`config.mk`:
```
export PLATFORM = asap7
export DESIGN_NAME = i2c_slave_seq
export DESIGN_NICKNAME = d
export VERILOG_FILES = /design/src/rtl/i2c_slave_pkg.sv /design/src/rtl/i2c_shift8.sv /design/src/rtl/i2c_slave_seq.sv
export SDC_FILE = /design/constraint.sdc
export NUM_CORES = 1
export LEC_CHECK = 0
export ABC_AREA = 1
export BUFFER_PORTS_ARGS = -buffer_cell BUFx2_ASAP7_75t_R
export CORE_ASPECT_RATIO = 1.5
export CORE_MARGIN = 1
export CORE_UTILIZATION = 60
export CORNER = TC
export DETAILED_ROUTE_END_ITERATION = 10
export HOLD_SLACK_MARGIN = 12.0
export PLACE_DENSITY_LB_ADDON = 0.25
export SYNTH_ARGS = -nofsm -noshare
export SYNTH_HDL_FRONTEND = slang
export SYNTH_SLANG_ARGS = --single-unit
```
`constraint.sdc`:
```
# times in ps, capacitances in fF
create_clock -name clk -period 487 [get_ports clk]
set_input_delay 48.7 -clock clk [delete_from_list [all_inputs] [get_ports clk]]
set_output_delay 48.7 -clock clk [all_outputs]
set_load 0.5 [all_outputs]
```
`src/rtl/i2c_slave_pkg.sv`:
```
// Shared widths, constants and FSM state type for the I2C slave sequencer.
package i2c_slave_pkg;

    localparam int unsigned I2C_ADDR_W = 7;
    localparam int unsigned I2C_BYTE_W = 8;
    localparam logic [I2C_ADDR_W-1:0] GENCALL_ADDR = 7'h00;

    typedef enum logic [2:0] {
        StIdle,
        StAddr,
        StAddrAck,
        StRx,
        StRxAck,
        StTx,
        StTxAck
    } i2c_state_e;

endpackage

```
`src/rtl/i2c_shift8.sv`:
```
// Byte-wide shift register with parallel load, serial shift-in (LSB side) and MSB output.
module i2c_shift8
    import i2c_slave_pkg::*;
(
    input  logic                  clk,
    input  logic                  rst_an,
    input  logic                  i_load,
    input  logic [I2C_BYTE_W-1:0] i_data,
    input  logic                  i_shift,
    input  logic                  i_bit,
    output logic [I2C_BYTE_W-1:0] o_q,
    output logic                  o_msb
);

    logic [I2C_BYTE_W-1:0] r_q;

    always_ff @(posedge clk or negedge rst_an) begin
        if (!rst_an) begin
            r_q <= '0;
        end else if (i_load) begin
            r_q <= i_data;
        end else if (i_shift) begin
            r_q <= {r_q[I2C_BYTE_W-2:0], i_bit};
        end
    end

    assign o_q   = r_q;
    assign o_msb = r_q[I2C_BYTE_W-1];

endmodule

```
`src/rtl/i2c_slave_seq.sv`:
```
// Bit/byte sequencer for a 7-bit-address I2C slave.
// Define I2C_GENCALL_EN to also accept the general-call write address (8'h00).
module i2c_slave_seq
    import i2c_slave_pkg::*;
#(
    parameter logic [I2C_ADDR_W-1:0] SLAVE_ADDR = 7'h50
) (
    input  logic                  clk,
    input  logic                  rst_an,
    input  logic                  start,
    input  logic                  stop,
    input  logic                  sclRise,
    input  logic                  sclFall,
    input  logic                  sda,
    output logic                  sdaOe,
    output logic [I2C_BYTE_W-1:0] rxData,
    output logic                  rxValid,
    input  logic [I2C_BYTE_W-1:0] txData,
    output logic                  txLoad,
    output logic                  rnw,
    output logic                  busy
);

    i2c_state_e            r_state, w_state_d;
    logic [2:0]            r_bit_cnt, w_bit_cnt_d;
    logic                  r_done, w_done_d;  // 8 bits of the current byte seen, or ACK sampled
    logic                  r_sda_oe, w_sda_oe_d;
    logic                  r_rnw, w_rnw_d;
    logic [I2C_BYTE_W-1:0] r_rx_data, w_rx_data_d;
    logic                  r_rx_valid, w_rx_valid_d;
    logic                  w_rx_shift, w_tx_shift, w_tx_load;
    logic [I2C_BYTE_W-1:0] w_rx_q, w_tx_q, w_byte;
    logic                  w_rx_msb, w_tx_msb, w_match;
    logic                  w_unused;

    i2c_shift8 u_rx_shift (
        .clk    (clk),
        .rst_an (rst_an),
        .i_load (1'b0),
        .i_data ('0),
        .i_shift(w_rx_shift),
        .i_bit  (sda),
        .o_q    (w_rx_q),
        .o_msb  (w_rx_msb)
    );

    i2c_shift8 u_tx_shift (
        .clk    (clk),
        .rst_an (rst_an),
        .i_load (w_tx_load),
        .i_data (txData),
        .i_shift(w_tx_shift),
        .i_bit  (1'b0),
        .o_q    (w_tx_q),
        .o_msb  (w_tx_msb)
    );

    assign w_unused = ^{w_rx_msb, w_rx_q[I2C_BYTE_W-1], w_tx_q};

    // Complete byte as it will stand once the bit on the current sclRise is shifted in.
    assign w_byte = {w_rx_q[I2C_BYTE_W-2:0], sda};

`ifdef I2C_GENCALL_EN
    assign w_match = (w_byte[I2C_BYTE_W-1:1] == SLAVE_ADDR) ||
                     (w_byte == {GENCALL_ADDR, 1'b0});
`else
    assign w_match = (w_byte[I2C_BYTE_W-1:1] == SLAVE_ADDR);
`endif

    always_comb begin
        w_state_d    = r_state;
        w_bit_cnt_d  = r_bit_cnt;
        w_done_d     = r_done;
        w_sda_oe_d   = r_sda_oe;
        w_rnw_d      = r_rnw;
        w_rx_data_d  = r_rx_data;
        w_rx_valid_d = 1'b0;
        w_rx_shift   = 1'b0;
        w_tx_shift   = 1'b0;
        w_tx_load    = 1'b0;

        if (stop) begin
            w_state_d  = StIdle;
            w_sda_oe_d = 1'b0;
            w_done_d   = 1'b0;
        end else if (start) begin
            w_state_d   = StAddr;
            w_bit_cnt_d = 3'd0;
            w_sda_oe_d  = 1'b0;
            w_done_d    = 1'b0;
        end else begin
            unique case (r_state)
                StIdle: ;
                StAddr: begin
                    if (sclRise && !r_done) begin
                        w_rx_shift  = 1'b1;
                        w_bit_cnt_d = r_bit_cnt + 3'd1;
                        if (r_bit_cnt == 3'd7) begin
                            if (w_match) begin
                                w_done_d = 1'b1;
                                w_rnw_d  = w_byte[0];
                            end else begin
                                w_state_d = StIdle;
                            end
                        end
                    end else if (sclFall && r_done) begin
                        w_sda_oe_d = 1'b1;
                        w_done_d   = 1'b0;
                        w_state_d  = StAddrAck;
                    end
                end
                StAddrAck: begin
                    if (sclRise && r_rnw) begin
                        w_tx_load = 1'b1;
                    end else if (sclFall) begin
                        w_bit_cnt_d = 3'd0;
                        w_sda_oe_d  = r_rnw ? ~w_tx_msb : 1'b0;
                        w_state_d   = r_rnw ? StTx : StRx;
                    end
                end
                StRx: begin
                    if (sclRise && !r_done) begin
                        w_rx_shift  = 1'b1;
                        w_bit_cnt_d = r_bit_cnt + 3'd1;
                        if (r_bit_cnt == 3'd7) begin
                            w_rx_data_d  = w_byte;
                            w_rx_valid_d = 1'b1;
                            w_done_d     = 1'b1;
                        end
                    end else if (sclFall && r_done) begin
                        w_sda_oe_d = 1'b1;
                        w_done_d   = 1'b0;
                        w_state_d  = StRxAck;
                    end
                end
                StRxAck: begin
                    if (sclFall) begin
                        w_sda_oe_d  = 1'b0;
                        w_bit_cnt_d = 3'd0;
                        w_state_d   = StRx;
                    end
                end
                StTx: begin
                    // Advance on sclRise, after the master has sampled; drive on the next fall.
                    if (sclRise && !r_done) begin
                        w_tx_shift  = 1'b1;
                        w_bit_cnt_d = r_bit_cnt + 3'd1;
                        if (r_bit_cnt == 3'd7) begin
                            w_done_d = 1'b1;
                        end
                    end else if (sclFall) begin
                        if (r_done) begin
                            w_sda_oe_d = 1'b0;
                            w_done_d   = 1'b0;
                            w_state_d  = StTxAck;
                        end else begin
                            w_sda_oe_d = ~w_tx_msb;
                        end
                    end
                end
                StTxAck: begin
                    if (sclRise && !r_done) begin
                        if (!sda) begin
                            w_tx_load = 1'b1;
                            w_done_d  = 1'b1;
                        end else begin
                            w_state_d  = StIdle;
                            w_sda_oe_d = 1'b0;
                        end
                    end else if (sclFall && r_done) begin
                        w_sda_oe_d  = ~w_tx_msb;
                        w_done_d    = 1'b0;
                        w_bit_cnt_d = 3'd0;
                        w_state_d   = StTx;
                    end
                end
                default: w_state_d = StIdle;
            endcase
        end
    end

    always_ff @(posedge clk or negedge rst_an) begin
        if (!rst_an) begin
            r_state    <= StIdle;
            r_bit_cnt  <= 3'd0;
            r_done     <= 1'b0;
            r_sda_oe   <= 1'b0;
            r_rnw      <= 1'b0;
            r_rx_data  <= '0;
            r_rx_valid <= 1'b0;
        end else begin
            r_state    <= w_state_d;
            r_bit_cnt  <= w_bit_cnt_d;
            r_done     <= w_done_d;
            r_sda_oe   <= w_sda_oe_d;
            r_rnw      <= w_rnw_d;
            r_rx_data  <= w_rx_data_d;
            r_rx_valid <= w_rx_valid_d;
        end
    end

    assign sdaOe   = r_sda_oe;
    assign rxData  = r_rx_data;
    assign rxValid = r_rx_valid;
    assign txLoad  = w_tx_load;
    assign rnw     = r_rnw;
    assign busy    = (r_state != StIdle);

endmodule
```
# == Yosys cells after proc, flatten, opt, wreduce, memory -nomap -nowiden ==
# Index checks and enable logic that the tools add are counted.
# totals
regBits,33
in_bits,15
out_inout_bits,13
word_cells,135
# op_classes
n_addsub,1
eq_ne,31
mux,73
bitwise_logic,3
reduce_logical,18
# op_table
op,count
2-to-1 mux 3 bit,24
2-to-1 mux 1 bit,42
"!= test 5 bit, second input constant",8
"!= test 4 bit, second input constant",9
one-hot mux 3 bit (7 select lines),1
2-to-1 mux 8 bit,2
AND reduction 14 bit,1
"equality test 3 bit, second input constant",4
"!= test 3 bit, second input constant",4
one-hot mux 3 bit (4 select lines),1
AND reduction 6 bit,2
AND reduction 10 bit,1
AND reduction 5 bit,2
"equality test 7 bit, second input constant",1
nonzero test 7 bit,1
"equality test 3 x 2 -> 1 bit, second input constant",2
nonzero test 6 bit,1
one-hot mux 1 bit (5 select lines),1
nonzero test 5 bit,1
"!= test 4 x 1 -> 1 bit, second input constant",1
one-hot mux 1 bit (4 select lines),1
"adder 3 x 1 -> 3 bit, second input constant",1
"equality test 3 x 1 -> 1 bit, second input constant",1
logical AND 1 bit,3
9 further kinds,11

# == Logic depth before layout (Yosys ltp) ==
# Gate-level depths: netlist (run 1).
# logic_depth
word_depth,8
depth_mapped,10
depth_no_buf,9

# == Modules after synthesis ==
# Synthesis (run 1) repeated with hierarchy kept, for this count alone.
# hier_totals
cells_unflattened,315
hier_area_um2,39.585
# by_module_without_submodules
module,n_inst,cells_per_inst,area_per_inst_um2,seq_area_each_um2
i2c_slave_seq,1,203,24.247,6.823
i2c_shift8,2,56,7.669,3.033

# == Worst setup path before layout (run 1) ==
# No wires, ideal clock.
# synth_path
path_kind,flip-flop to flip-flop
from,register r_state[2]
to,"register r_sda_oe, in the netlist sdaOe"
setup_time_ps,22.3
arrival_time_ps,268.8
required_time_ps,464.7
setup_slack_ps,195.9
stages_incl_launch_ff,9
path_buffers,0
period_less_slack_ps,291.1
cell_sequence,DFFASRHQNx1 > NOR3x2 > INVx2 > NOR2x2 > INVx4 > AND2x4 > NAND2x2 > OR2x2 > OAI21x1
# synth_between
elab_chain_cells,5
elab_cells_between_ends,21
cone_classes,eq/ne (15); mux (3); reduce/logical (3)
# synth_rtl
item,line,source
"start, declared",i2c_slave_seq.sv:24,"i2c_state_e r_state, w_state_d;"
"start signal, assigned",i2c_slave_seq.sv:184,r_state <= StIdle;
"start signal, assigned",i2c_slave_seq.sv:192,r_state <= w_state_d;
equality test 3 x 2 -> 1 bit or equality test 3 x 1 -> 1 bit (tied branches),i2c_slave_seq.sv:92,unique case (r_state)
OR reduction 2 bit (no source line),--,
one-hot mux 1 bit (5 select lines),i2c_slave_seq.sv:92,
2-to-1 mux 1 bit,i2c_slave_seq.sv:86,end else if (start) begin
2-to-1 mux 1 bit,i2c_slave_seq.sv:82,if (stop) begin
"end signal, assigned",i2c_slave_seq.sv:195,r_sda_oe <= w_sda_oe_d;
"end, declared",i2c_slave_seq.sv:27,"logic r_sda_oe, w_sda_oe_d;"
# Parallel ways exist; a longest one is shown, timed or not.
# A chain may end at the register's enable or synchronous reset.

# == Final worst setup path (run 1) ==
# layout_path
from,register r_state[0]
to,output txLoad
# layout_between
elab_chain_cells,4
elab_cells_between_ends,5
cone_classes,eq/ne (2); mux (3)
# layout_rtl
item,line,source
equality test 3 bit or equality test 3 x 2 -> 1 bit (tied branches),i2c_slave_seq.sv:92,
one-hot mux 1 bit (2 select lines) *,i2c_slave_seq.sv:92,
2-to-1 mux 1 bit *,i2c_slave_seq.sv:86,
2-to-1 mux 1 bit *,i2c_slave_seq.sv:82,
"end, declared",i2c_slave_seq.sv:19,"output logic txLoad,"
# Every way passes the cells marked *; elsewhere a longest branch is shown, timed or not.

==> results of run 1 <==
[cells by family after synthesis]
logic type | count (synthesis)
compound gates | 74
buf+inv | 54
flops | 33
other cells | 1
simple gates | 95
[power groups by stage]
stage          clock network (mW)  registers, mW  logic (mW)
2_1_floorplan                   0         0.0829      0.0414
3_3_place_gp                    0         0.0847      0.0470
3_5_place_dp                    0         0.0850      0.0471
4_1_cts                    0.0473         0.0828      0.0478
5_1_grt                    0.0497         0.0834      0.0511
6_report                   0.0464         0.0827      0.0483
[placed cells by master (no fill, tap or decap)]
cell          n
OR2x2         3
AO22x1        2
AND2x2        4
NOR2x2        6
OAI22x1       3
NAND3x1       7
AO21x1       25
OR4x1         1
AOI21x1       9
NOR3x1        3
NOR3x2        2
BUFx8         1
AND3x1        4
AOI22x1       6
NOR2x1       29
INVx3         2
INVx6         2
TIEHIx1      33
AND2x4        2
NAND2x1      23
INVx4         1
OA21x2        6
OAI21x1      23
NAND2x2       7
DFFASRHQNx1  33
INVx2         6
BUFx2        40
INVx1        38
OR3x1         4
[per-layer routing]
layer  global-route usage  up-vias  share of wire
M6                      0        0              0
M1                      -      921              -
M4                 0.0202       24          0.072
M2                  0.165     1247           0.33
M7                      0        -              0
M5                 0.0335        0          0.038
M3                  0.188      114           0.55
[worst reg2reg max path, delay by kind of cell (launching register included)]
family | cells | stage delay (ps)
compound gates | 2 | 81
flops | 1 | 115
simple gates | 6 | 161
[synth_stat cells, drive strengths merged (2+ instances only)]
library cell / n / share of area
INV: 48 / 0.070
OAI21: 23 / 0.079
BUF: 6 / 0.022
NOR3: 5 / 0.031
AOI21: 9 / 0.031
AO22: 2 / 0.0077
AND3: 4 / 0.010
OAI22: 3 / 0.013
AOI22: 6 / 0.026
NAND2: 30 / 0.089
OR2: 3 / 0.0077
OR3: 4 / 0.010
AO21: 25 / 0.064
AND2: 6 / 0.019
NOR2: 35 / 0.10
DFFASRHQN: 33 / 0.37
OA21: 6 / 0.018
NAND3: 7 / 0.033
[area by class of cell]
cell class | count | share of cell area
Inverter | 48 | 0.0603
Clock buffer | 7 | 0.0154
Tap cell | 66 | 0.0482
Timing Repair Buffer | 34 | 0.0621
Sequential cell | 33 | 0.314
Tie cell | 33 | 0.0362
Multi-Input combinational cell | 169 | 0.462
Clock inverter | 1 | 0.00183
[path summary, 6_finish.rpt]
check	from	endpoint	slack, ps	depth (start not counted)
min reg2reg	u_tx_shift.o_q[1]$_DFFE_PN0P_	u_tx_shift.o_q[1]$_DFFE_PN0P_	55	1
max in group asynchronous	rst_an	r_bit_cnt[1]$_DFFE_PN0P_	434	1
max reg2reg	r_state[0]$_DFFE_PN0P_	r_state[1]$_DFFE_PN0P_	116	8
max	r_state[0]$_DFFE_PN0P_	txLoad	80	5
min	rst_an	u_tx_shift.o_q[2]$_DFFE_PN0P_	16	1
min in group clk	sda	rxData[0]$_DFFE_PN0P_	21	2
[timing repair]
action | in CTS | in global routing
setup endpoints to repair | 0 | 0
hold buffers | 3 | 4
hold endpoints to repair | 3 | 4
[per-stage QoR]
| step | cells | util | power, mW | instance area (µm²) | hold WS [ps] |
|---|---|---|---|---|---|
| after floorplan | 289 | - | 0.124 | 35.5 | 27.5 |
| after global placement | 376 | 0.712 | 0.132 | 38.7 | 55.9 |
| after detailed placement | 376 | 0.712 | 0.132 | 38.7 | 56.3 |
| after CTS | 387 | 0.728 | 0.178 | 39.6 | 12.0 |
| after global routing | 391 | 0.734 | 0.184 | 39.9 | 15.7 |
| final | 391 | 0.734 | 0.177 | 39.9 | 15.8 |
[registers in the layout, summed over array words and instances (netlist names)]
register / flops
u_tx_shift.o_q: 8
r_state: 3
rxValid: 1
sdaOe: 1
r_bit_cnt: 3
r_done: 1
rxData: 8
u_rx_shift.o_q: 7
rnw: 1
==> results.py, run 1 <==
metrics = {
    "setup_path": {
        "crit_required_ps": 438,
        "crit_path_end_kind": "primary output",
        "worst_path_largest_cell_delay_ps": 114,
        "path_buf_inv": 1,
        "critPathKind": "flip-flop to primary output",
        "cp_cell_sequence": "NAND2x2 > NOR2x2 > NAND2x1 > AOI21x1 > BUFx2",
        "critPathTopFamily": "flip-flops",
        "arrival_ps": 358,
        "crit_fanout": 11,
        "crit_path_start_kind": "flip-flop",
        "cpMaxStageDelayCell": "DFFASRHQNx1",
    },
    "logic_synthesis": {
        "synth_xor_area_frac": 0,
        "syn_area_per_cell_um2": 0.133,
        "async_flop_share": 1.00,
        "synth-compound-area-share": 0.237,
        "ys_ff_latch": 33,
        "netlist_instances": 257,
        "synth_top_flop_cell": "DFFASRHQNx1",
        "synth_comb_area_leader": "simple AND/OR/NAND/NOR gates",
        "synth_area_um2": 34.1,
        "ys_seq_area_frac": 0.366,
        "synth-simple-area-share": 0.303,
        "yosysWarnings": 1,
        "ys_types": 30,
        "yosys.area_share.adder": 0,
    },
    "floorplanning": {
        "dieWidth_um": 8.16,
        "core_area_um2": 54.4,
        "start_util": 0.628,
        "row_count": 33,
        "io_pins": 28,
        "chipHeight_um": 11.2,
        "die-area_um2": 91.7,
    },
    "drt": {
        "routed_wirelength_um": 572,
        "ant_nets": 0,
        "dr.pass1.iters": 4,
        "vias_per_cell": 5.90,
        "drtIter0Drc": 26,
        "wl_m3_um": 317,
        "wire_per_inst_um": 1.46,
        "dr_wl_m4_um": 41,
        "wl_m2_um": 191,
        "post-route-drc-count": 0,
        "vias": 2306,
    },
    "final_layout": {
        "seqCellArea_um2": 12.5,
        "areaGrowthSynthToFinish_pct": 16.8,
        "layout-drive-gt1-share": 0.252,
        "num-nets-final": 339,
        "multi_input_area_um2": 18.4,
        "diodes": 0,
        "fillCellCount": 286,
    },
    "clocking": {
        "cts_tree": "built",
        "clock_latency_ps": 51,
        "cts_setup_buffers": 0,
        "cts_buffers": 5,
        "numClockSinks": 33,
        "cts-resized-gates": 0,
        "cts.path.max_buffers": 2,
        "htreeDepth": 2,
        "clk_pin_slew_worst_paths_ps": 30,
        "clockRootBuffer": "BUFx2",
    },
    "sta": {
        "finalSetupViolations": 0,
        "drv_slew": 0,
        "period_minus_slack_ps": 407,
        "rsz0062_at_grt": "no",
        "relSlewSlack": 0.542,
        "min_period_over_period": 0.836,
        "max_freq_mhz": 2460,
        "finalHoldViolCount": 0,
        "finalSetupTns_ps": 0,
        "worst_slew_pin_slew_ps": 146,
        "finClkSkew_ps": 4.34,
        "setup_ws_ps": 80.1,
    },
    "power_and_ir_drop": {
        "seqPwrFrac": 0.466,
        "ir_worst_vdd_mv": 1.12,
        "p_sw_uw": 63.9,
        "power.density_nw_per_um2": 4450,
        "comb_power_share": 0.272,
        "switching_share": 0.360,
        "p_leak_nw": 30.3,
        "intPower_uw": 113,
        "clockPowerShare": 0.261,
    },
    "hold_path": {
        "hp-class": "primary input to asynchronous set/reset pin",
    },
    "grt": {
        "grt_pass1_vias": 2244,
        "grt-ovfl-total": 0,
        "grt_max_degree": 34,
        "grtUsageTotal": 0.0836,
        "grt_pass1_wl_um": 983,
    },
    "placed_design": {
        "dp_hpwl_um": 463,
        "io_buffers": 27,
        "place.gp.congestion": 0.525,
        "place_ws_ps": 118,
    },
    "outcome": {
        "outcome": "complete, no violations",
    },
    "flow_run": {
        "maxCapViolCount": 0,
    },
}
Note: power is estimated with default switching activity, not from simulation.
==> inputs of run 2 (changes only) <==
- CORE_UTILIZATION: 60 -> 59
- clock period: 487 -> 430 ps (I/O delays scaled with it)
==> run 2 against run 1 <==
Against the previous run: non-clock buffer count rose by 4; sequential cell count did not move; wire length rose by 4.0%; die area rose by 1.3%; core utilization fell by 1.8 points; via count rose by 1.0%; combinational power rose by 17%; clock power rose by 36%; largest power group unchanged; highest routed layer unchanged.
==> results.py, run 2 (synthesis gave the netlist of run 1 again) <==
metrics = {
    "outcome": {
        "outcome": "complete, no violations",
    },
    "sta": {
        "finalHoldViolCount": 0,
        "finClkSkew_ps": 4.57,
        "whs_ps": 22.7,
        "finalSetupTns_ps": 0,
        "setup_ws_ps": 41.9,
        "drv_slew": 0,
        "relSlewSlack": 0.542,
        "finalSetupViolations": 0,
        "worst_slew_pin_slew_ps": 147,
        "rsz0062_at_grt": "no",
        "max_freq_mhz": 2580,
        "min_period_over_period": 0.903,
        "period_minus_slack_ps": 388,
    },
    "drt": {
        "wl_m3_um": 336,
        "dr_wl_m4_um": 34,
        "routed_wirelength_um": 595,
        "wire_per_inst_um": 1.50,
        "vias": 2329,
        "wl_m2_um": 198,
        "drtIter0Drc": 17,
        "vias_per_cell": 5.87,
        "dr.pass1.iters": 3,
        "ant_nets": 0,
        "post-route-drc-count": 0,
    },
    "placed_design": {
        "place_ws_ps": 96.0,
        "dp_hpwl_um": 479,
        "place.gp.congestion": 0.530,
        "dpl.cell_count": 380,
        "place_area_um2": 38.9,
        "io_buffers": 27,
    },
    "power_and_ir_drop": {
        "p_leak_nw": 31.1,
        "power.density_nw_per_um2": 5250,
        "power.total_uw": 212,
        "ir_worst_vdd_mv": 1.58,
    },
    "setup_path": {
        "worst_path_largest_cell_delay_ps": 104,
        "crit_path_start_kind": "flip-flop",
        "timing.rr.start": "r_state[1]$_DFFE_PN0P_",
        "r2r-end": "r_state[1]$_DFFE_PN0P_",
        "regToRegSetupSlack_ps": 96,
        "ff2ff_path_depth": 8,
        "crit_required_ps": 387,
        "cp_cell_sequence": "NAND2x2 > NOR2x2 > NAND2x1 > AOI21x1 > BUFx3 > BUFx2",
        "critPathKind": "flip-flop to primary output",
        "arrival_ps": 345,
        "cpMaxStageDelayCell": "DFFASRHQNx1",
        "crit_fanout": 6,
        "crit_path_end_kind": "primary output",
    },
    "final_layout": {
        "layout_common_cells": "BUFx2, INVx1, DFFASRHQNx1, TIEHIx1, NOR2x1",
        "num-nets-final": 343,
        "post-route-util": 0.715,
        "fin_cells": 397,
        "fin_area_um2": 40.4,
        "layout-drive-gt1-share": 0.261,
        "final_common_cell": "BUFx2",
        "areaGrowthSynthToFinish_pct": 18.4,
        "diodes": 0,
    },
    "grt": {
        "grt_pass1_wl_mm": 1.01,
        "grt-ovfl-total": 0,
        "grt_pass1_vias": 2302,
        "grt_max_degree": 34,
        "grtUsageTotal": 0.0861,
    },
    "hold_path": {
        "hold_depth": 4,
        "hp-start": "txData[7]",
        "hold_path_end": "u_tx_shift.o_q[7]$_DFFE_PN0P_",
        "hp-class": "primary input to flip-flop",
    },
    "clocking": {
        "clockRootBuffer": "BUFx2",
        "cts-resized-gates": 0,
        "htreeDepth": 2,
        "cts_tree": "built",
        "clk_pin_slew_worst_paths_ps": 31,
        "ctsHoldBuffers": 7,
        "cts_buffers": 5,
        "cts_setup_buffers": 0,
        "clock_latency_ps": 51,
        "numClockSinks": 33,
        "cts.path.max_buffers": 2,
    },
    "floorplanning": {
        "die-area_um2": 92.9,
        "row_count": 34,
        "io_pins": 28,
        "dieWidth_um": 8.21,
        "chipHeight_um": 11.3,
        "start_util": 0.604,
        "core_area_um2": 56.5,
    },
    "flow_run": {
        "maxCapViolCount": 0,
    },
}
## run 2: how the worst max path moves through the flow
stage / slack, ps / from / endpoint
after CTS: 42 / r_state[2]$_DFFE_PN0P_ / txLoad
after global routing: 31 / r_state[2]$_DFFE_PN0P_ / txLoad
final: 42 / r_state[2]$_DFFE_PN0P_ / txLoad
after global placement: 101 / r_state[1]$_DFFE_PN0P_ / u_tx_shift.o_q[2]$_DFFE_PN0P_
after detailed placement: 96 / r_state[1]$_DFFE_PN0P_ / r_state[2]$_DFFE_PN0P_
after floorplan: 139 / r_state[2]$_DFFE_PN0P_ / sdaOe$_DFFE_PN0P_
## run 2: layout make-up
class,instances,area (µm²)
tie,33,1.44
tap,68,1.98
sequential,33,12.5
fill,311,16.1
inverter,48,2.41
timing repair buffer,38,2.80
clock buffer,8,0.846
multi-input combinational,169,18.4
## run 2: power by group
part / switching, mW / internal (mW)
sequential: 0.00905 / 0.0839
clock: 0.0297 / 0.0335
combinational: 0.0340 / 0.0223
total: 0.0727 / 0.140
## run 2: layer usage
layer,vias to the layer above,track usage,part of all wire
M7,-,0,0
M6,0,0,0
M5,0,0.0299,0.042
M4,24,0.0215,0.057
M3,98,0.200,0.56
M2,1278,0.165,0.33
M1,929,-,-
## run 2: critical path, delay by kind of cell (launching register included)
family,cells,cell delay [ps]
flip-flops,1,104
AND/OR/NAND/NOR,3,85
buffers and inverters,2,61
AO/OA/AOI/OAI,1,40
==> inputs of run 3 (changes only) <==
- BUFFER_PORTS_ARGS: -buffer_cell BUFx2_ASAP7_75t_R -> unset
- CORE_UTILIZATION: 59 -> 60
- DONT_BUFFER_PORTS: unset -> 1
- SETUP_SLACK_MARGIN: unset -> 50.0
==> run 3 against run 2 <==
Against the previous run: clock power fell by 16%; clock skew rose by 0.49 ps; register-to-register slack got worse by 8 ps; core utilization rose by 0.54 points; die area fell by 1.3%.
==> results.py, run 3 (synthesis gave the netlist of run 1 again) <==
metrics = {
    "drt": {
        "dr.pass1.iters": 4,
        "wire_per_inst_um": 1.55,
        "wl_m2_um": 193,
        "routed_wirelength_um": 590,
        "drtIter0Drc": 31,
        "dr_wl_m4_um": 49,
        "wl_m3_um": 328,
        "vias": 2276,
        "ant_nets": 0,
        "post-route-drc-count": 0,
        "vias_per_cell": 5.97,
    },
    "sta": {
        "max_freq_mhz": 2780,
        "finalSetupViolations": 0,
        "min_period_over_period": 0.837,
        "relSlewSlack": 0.541,
        "period_minus_slack_ps": 360,
        "drv_slew": 0,
        "finClkSkew_ps": 5.06,
        "worst_slew_pin_slew_ps": 147,
        "finalSetupTns_ps": 0,
        "rsz0062_at_grt": "no",
        "finalHoldViolCount": 0,
        "whs_ps": 18.9,
    },
    "final_layout": {
        "num-nets-final": 329,
        "diodes": 0,
        "final_common_cell": "INVx1",
        "layout-drive-gt1-share": 0.229,
        "fin_area_um2": 39.2,
        "areaGrowthSynthToFinish_pct": 14.8,
        "layout_common_cells": "INVx1, DFFASRHQNx1, TIEHIx1",
    },
    "outcome": {
        "outcome": "complete, no violations",
    },
    "floorplanning": {
        "dieWidth_um": 8.16,
        "start_util": 0.628,
        "core_area_um2": 54.4,
        "chipHeight_um": 11.2,
        "die-area_um2": 91.7,
        "io_pins": 28,
        "row_count": 33,
    },
    "clocking": {
        "cts_buffers": 5,
        "numClockSinks": 33,
        "clk_pin_slew_worst_paths_ps": 31,
        "cts_tree": "built",
        "cts.path.max_buffers": 2,
        "cts_setup_buffers": 0,
        "htreeDepth": 2,
        "clockRootBuffer": "BUFx2",
        "clock_latency_ps": 51,
    },
    "power_and_ir_drop": {
        "power.total_uw": 201,
        "ir_worst_vdd_mv": 1.17,
        "p_leak_nw": 29.5,
        "seqPwrFrac": 0.461,
        "switching_share": 0.361,
        "p_sw_uw": 72.4,
        "comb_power_share": 0.274,
        "clockPowerShare": 0.265,
        "power.density_nw_per_um2": 5130,
        "intPower_uw": 128,
    },
    "setup_path": {
        "critPathTopFamily": "flip-flops",
        "arrival_ps": 317,
        "r2r-end": "u_tx_shift.o_q[6]$_DFFE_PN0P_",
        "regToRegSetupSlack_ps": 89,
        "timing.rr.start": "r_state[2]$_DFFE_PN0P_",
        "crit_fanout": 7,
        "cpMaxStageDelayCell": "DFFASRHQNx1",
        "crit_path_start_kind": "flip-flop",
        "critPathKind": "flip-flop to primary output",
        "ff2ff_path_depth": 8,
        "crit_start": "r_state[2]$_DFFE_PN0P_",
        "crit_path_end_kind": "primary output",
        "crit_end": "txLoad",
        "cp.depth": 5,
        "crit_required_ps": 387,
        "worst_path_largest_cell_delay_ps": 104,
        "path_buf_inv": 1,
        "cp_cell_sequence": "NAND2x2 > NOR2x2 > NAND2x1 > AOI21x1 > BUFx3",
    },
    "grt": {
        "grt-ovfl-total": 0,
        "grt_pass1_wl_um": 975,
        "grt_pass1_vias": 2259,
        "grt_max_degree": 34,
        "grtUsageTotal": 0.0832,
    },
    "hold_path": {
        "hp-class": "primary input to flip-flop",
        "hold_depth": 3,
    },
    "placed_design": {
        "dp_hpwl_um": 457,
        "place_area_um2": 36.9,
        "io_buffers": 0,
        "place.gp.congestion": 0.520,
    },
    "flow_run": {
        "maxCapViolCount": 0,
    },
}
[run 3: final cells by class]
cell class	count	area [µm²]
timing repair buffer	24	1.78
tap	66	1.92
sequential	33	12.5
clock inverter	1	0.0729
fill	302	15.2
inverter	48	2.41
multi-input combinational	169	18.4
clock buffer	7	0.612
tie	33	1.44
[run 3: worst min path at each step]
stage           start                       endpoint  slack (ps)
3_3_place_gp   rst_an  u_tx_shift.o_q[3]$_DFFE_PN0P_          23
2_1_floorplan  rst_an       r_bit_cnt[0]$_DFFE_PN0P_          22
6_report        start       r_bit_cnt[0]$_DFFE_PN0P_          19
4_1_cts        rst_an  u_tx_shift.o_q[3]$_DFFE_PN0P_          12
5_1_grt         start       r_bit_cnt[0]$_DFFE_PN0P_          16
3_5_place_dp   rst_an  u_tx_shift.o_q[3]$_DFFE_PN0P_          22
[run 3: power by group through the flow]
stage | Combinational [mW] | Sequential (mW) | Clock, mW
after global placement | 0.0493 | 0.0950 | 0
after CTS | 0.0547 | 0.0927 | 0.0541
after global routing | 0.0581 | 0.0931 | 0.0567
after floorplan | 0.0468 | 0.0939 | 0
after detailed placement | 0.0494 | 0.0951 | 0
final | 0.0550 | 0.0926 | 0.0533
[run 3: routing by layer]
layer | vias up | track usage | share of wire
M7 | - | 0 | 0
M6 | 0 | 0 | 0
M5 | 0 | 0.0250 | 0.032
M4 | 20 | 0.0216 | 0.083
M3 | 116 | 0.200 | 0.56
M2 | 1239 | 0.154 | 0.33
M1 | 901 | - | -
[run 3: per-stage QoR]
stage | setup WS [ps] | utilization | cells
floorplan | 139 | - | 289
global placement | 98.5 | 0.679 | 351
detailed placement | 92.9 | 0.679 | 351
CTS | 70.5 | 0.718 | 379
global route | 59.6 | 0.721 | 381
finish | 70.3 | 0.721 | 381
[run 3: worst register-to-register path: stages (launching register included)]
cell and delay [ps]:
DFFASRHQNx1 104, NAND2x2 33, NOR2x2 26, NAND2x1 28, AOI21x1 34, BUFx3 40
NOR2x2 17, INVx2 21, OAI22x1 20
[run 3: repair_timing]
action                    CTS  global route
hold endpoints to repair   47             2
hold buffers               20             2
gates resized for setup     0             0
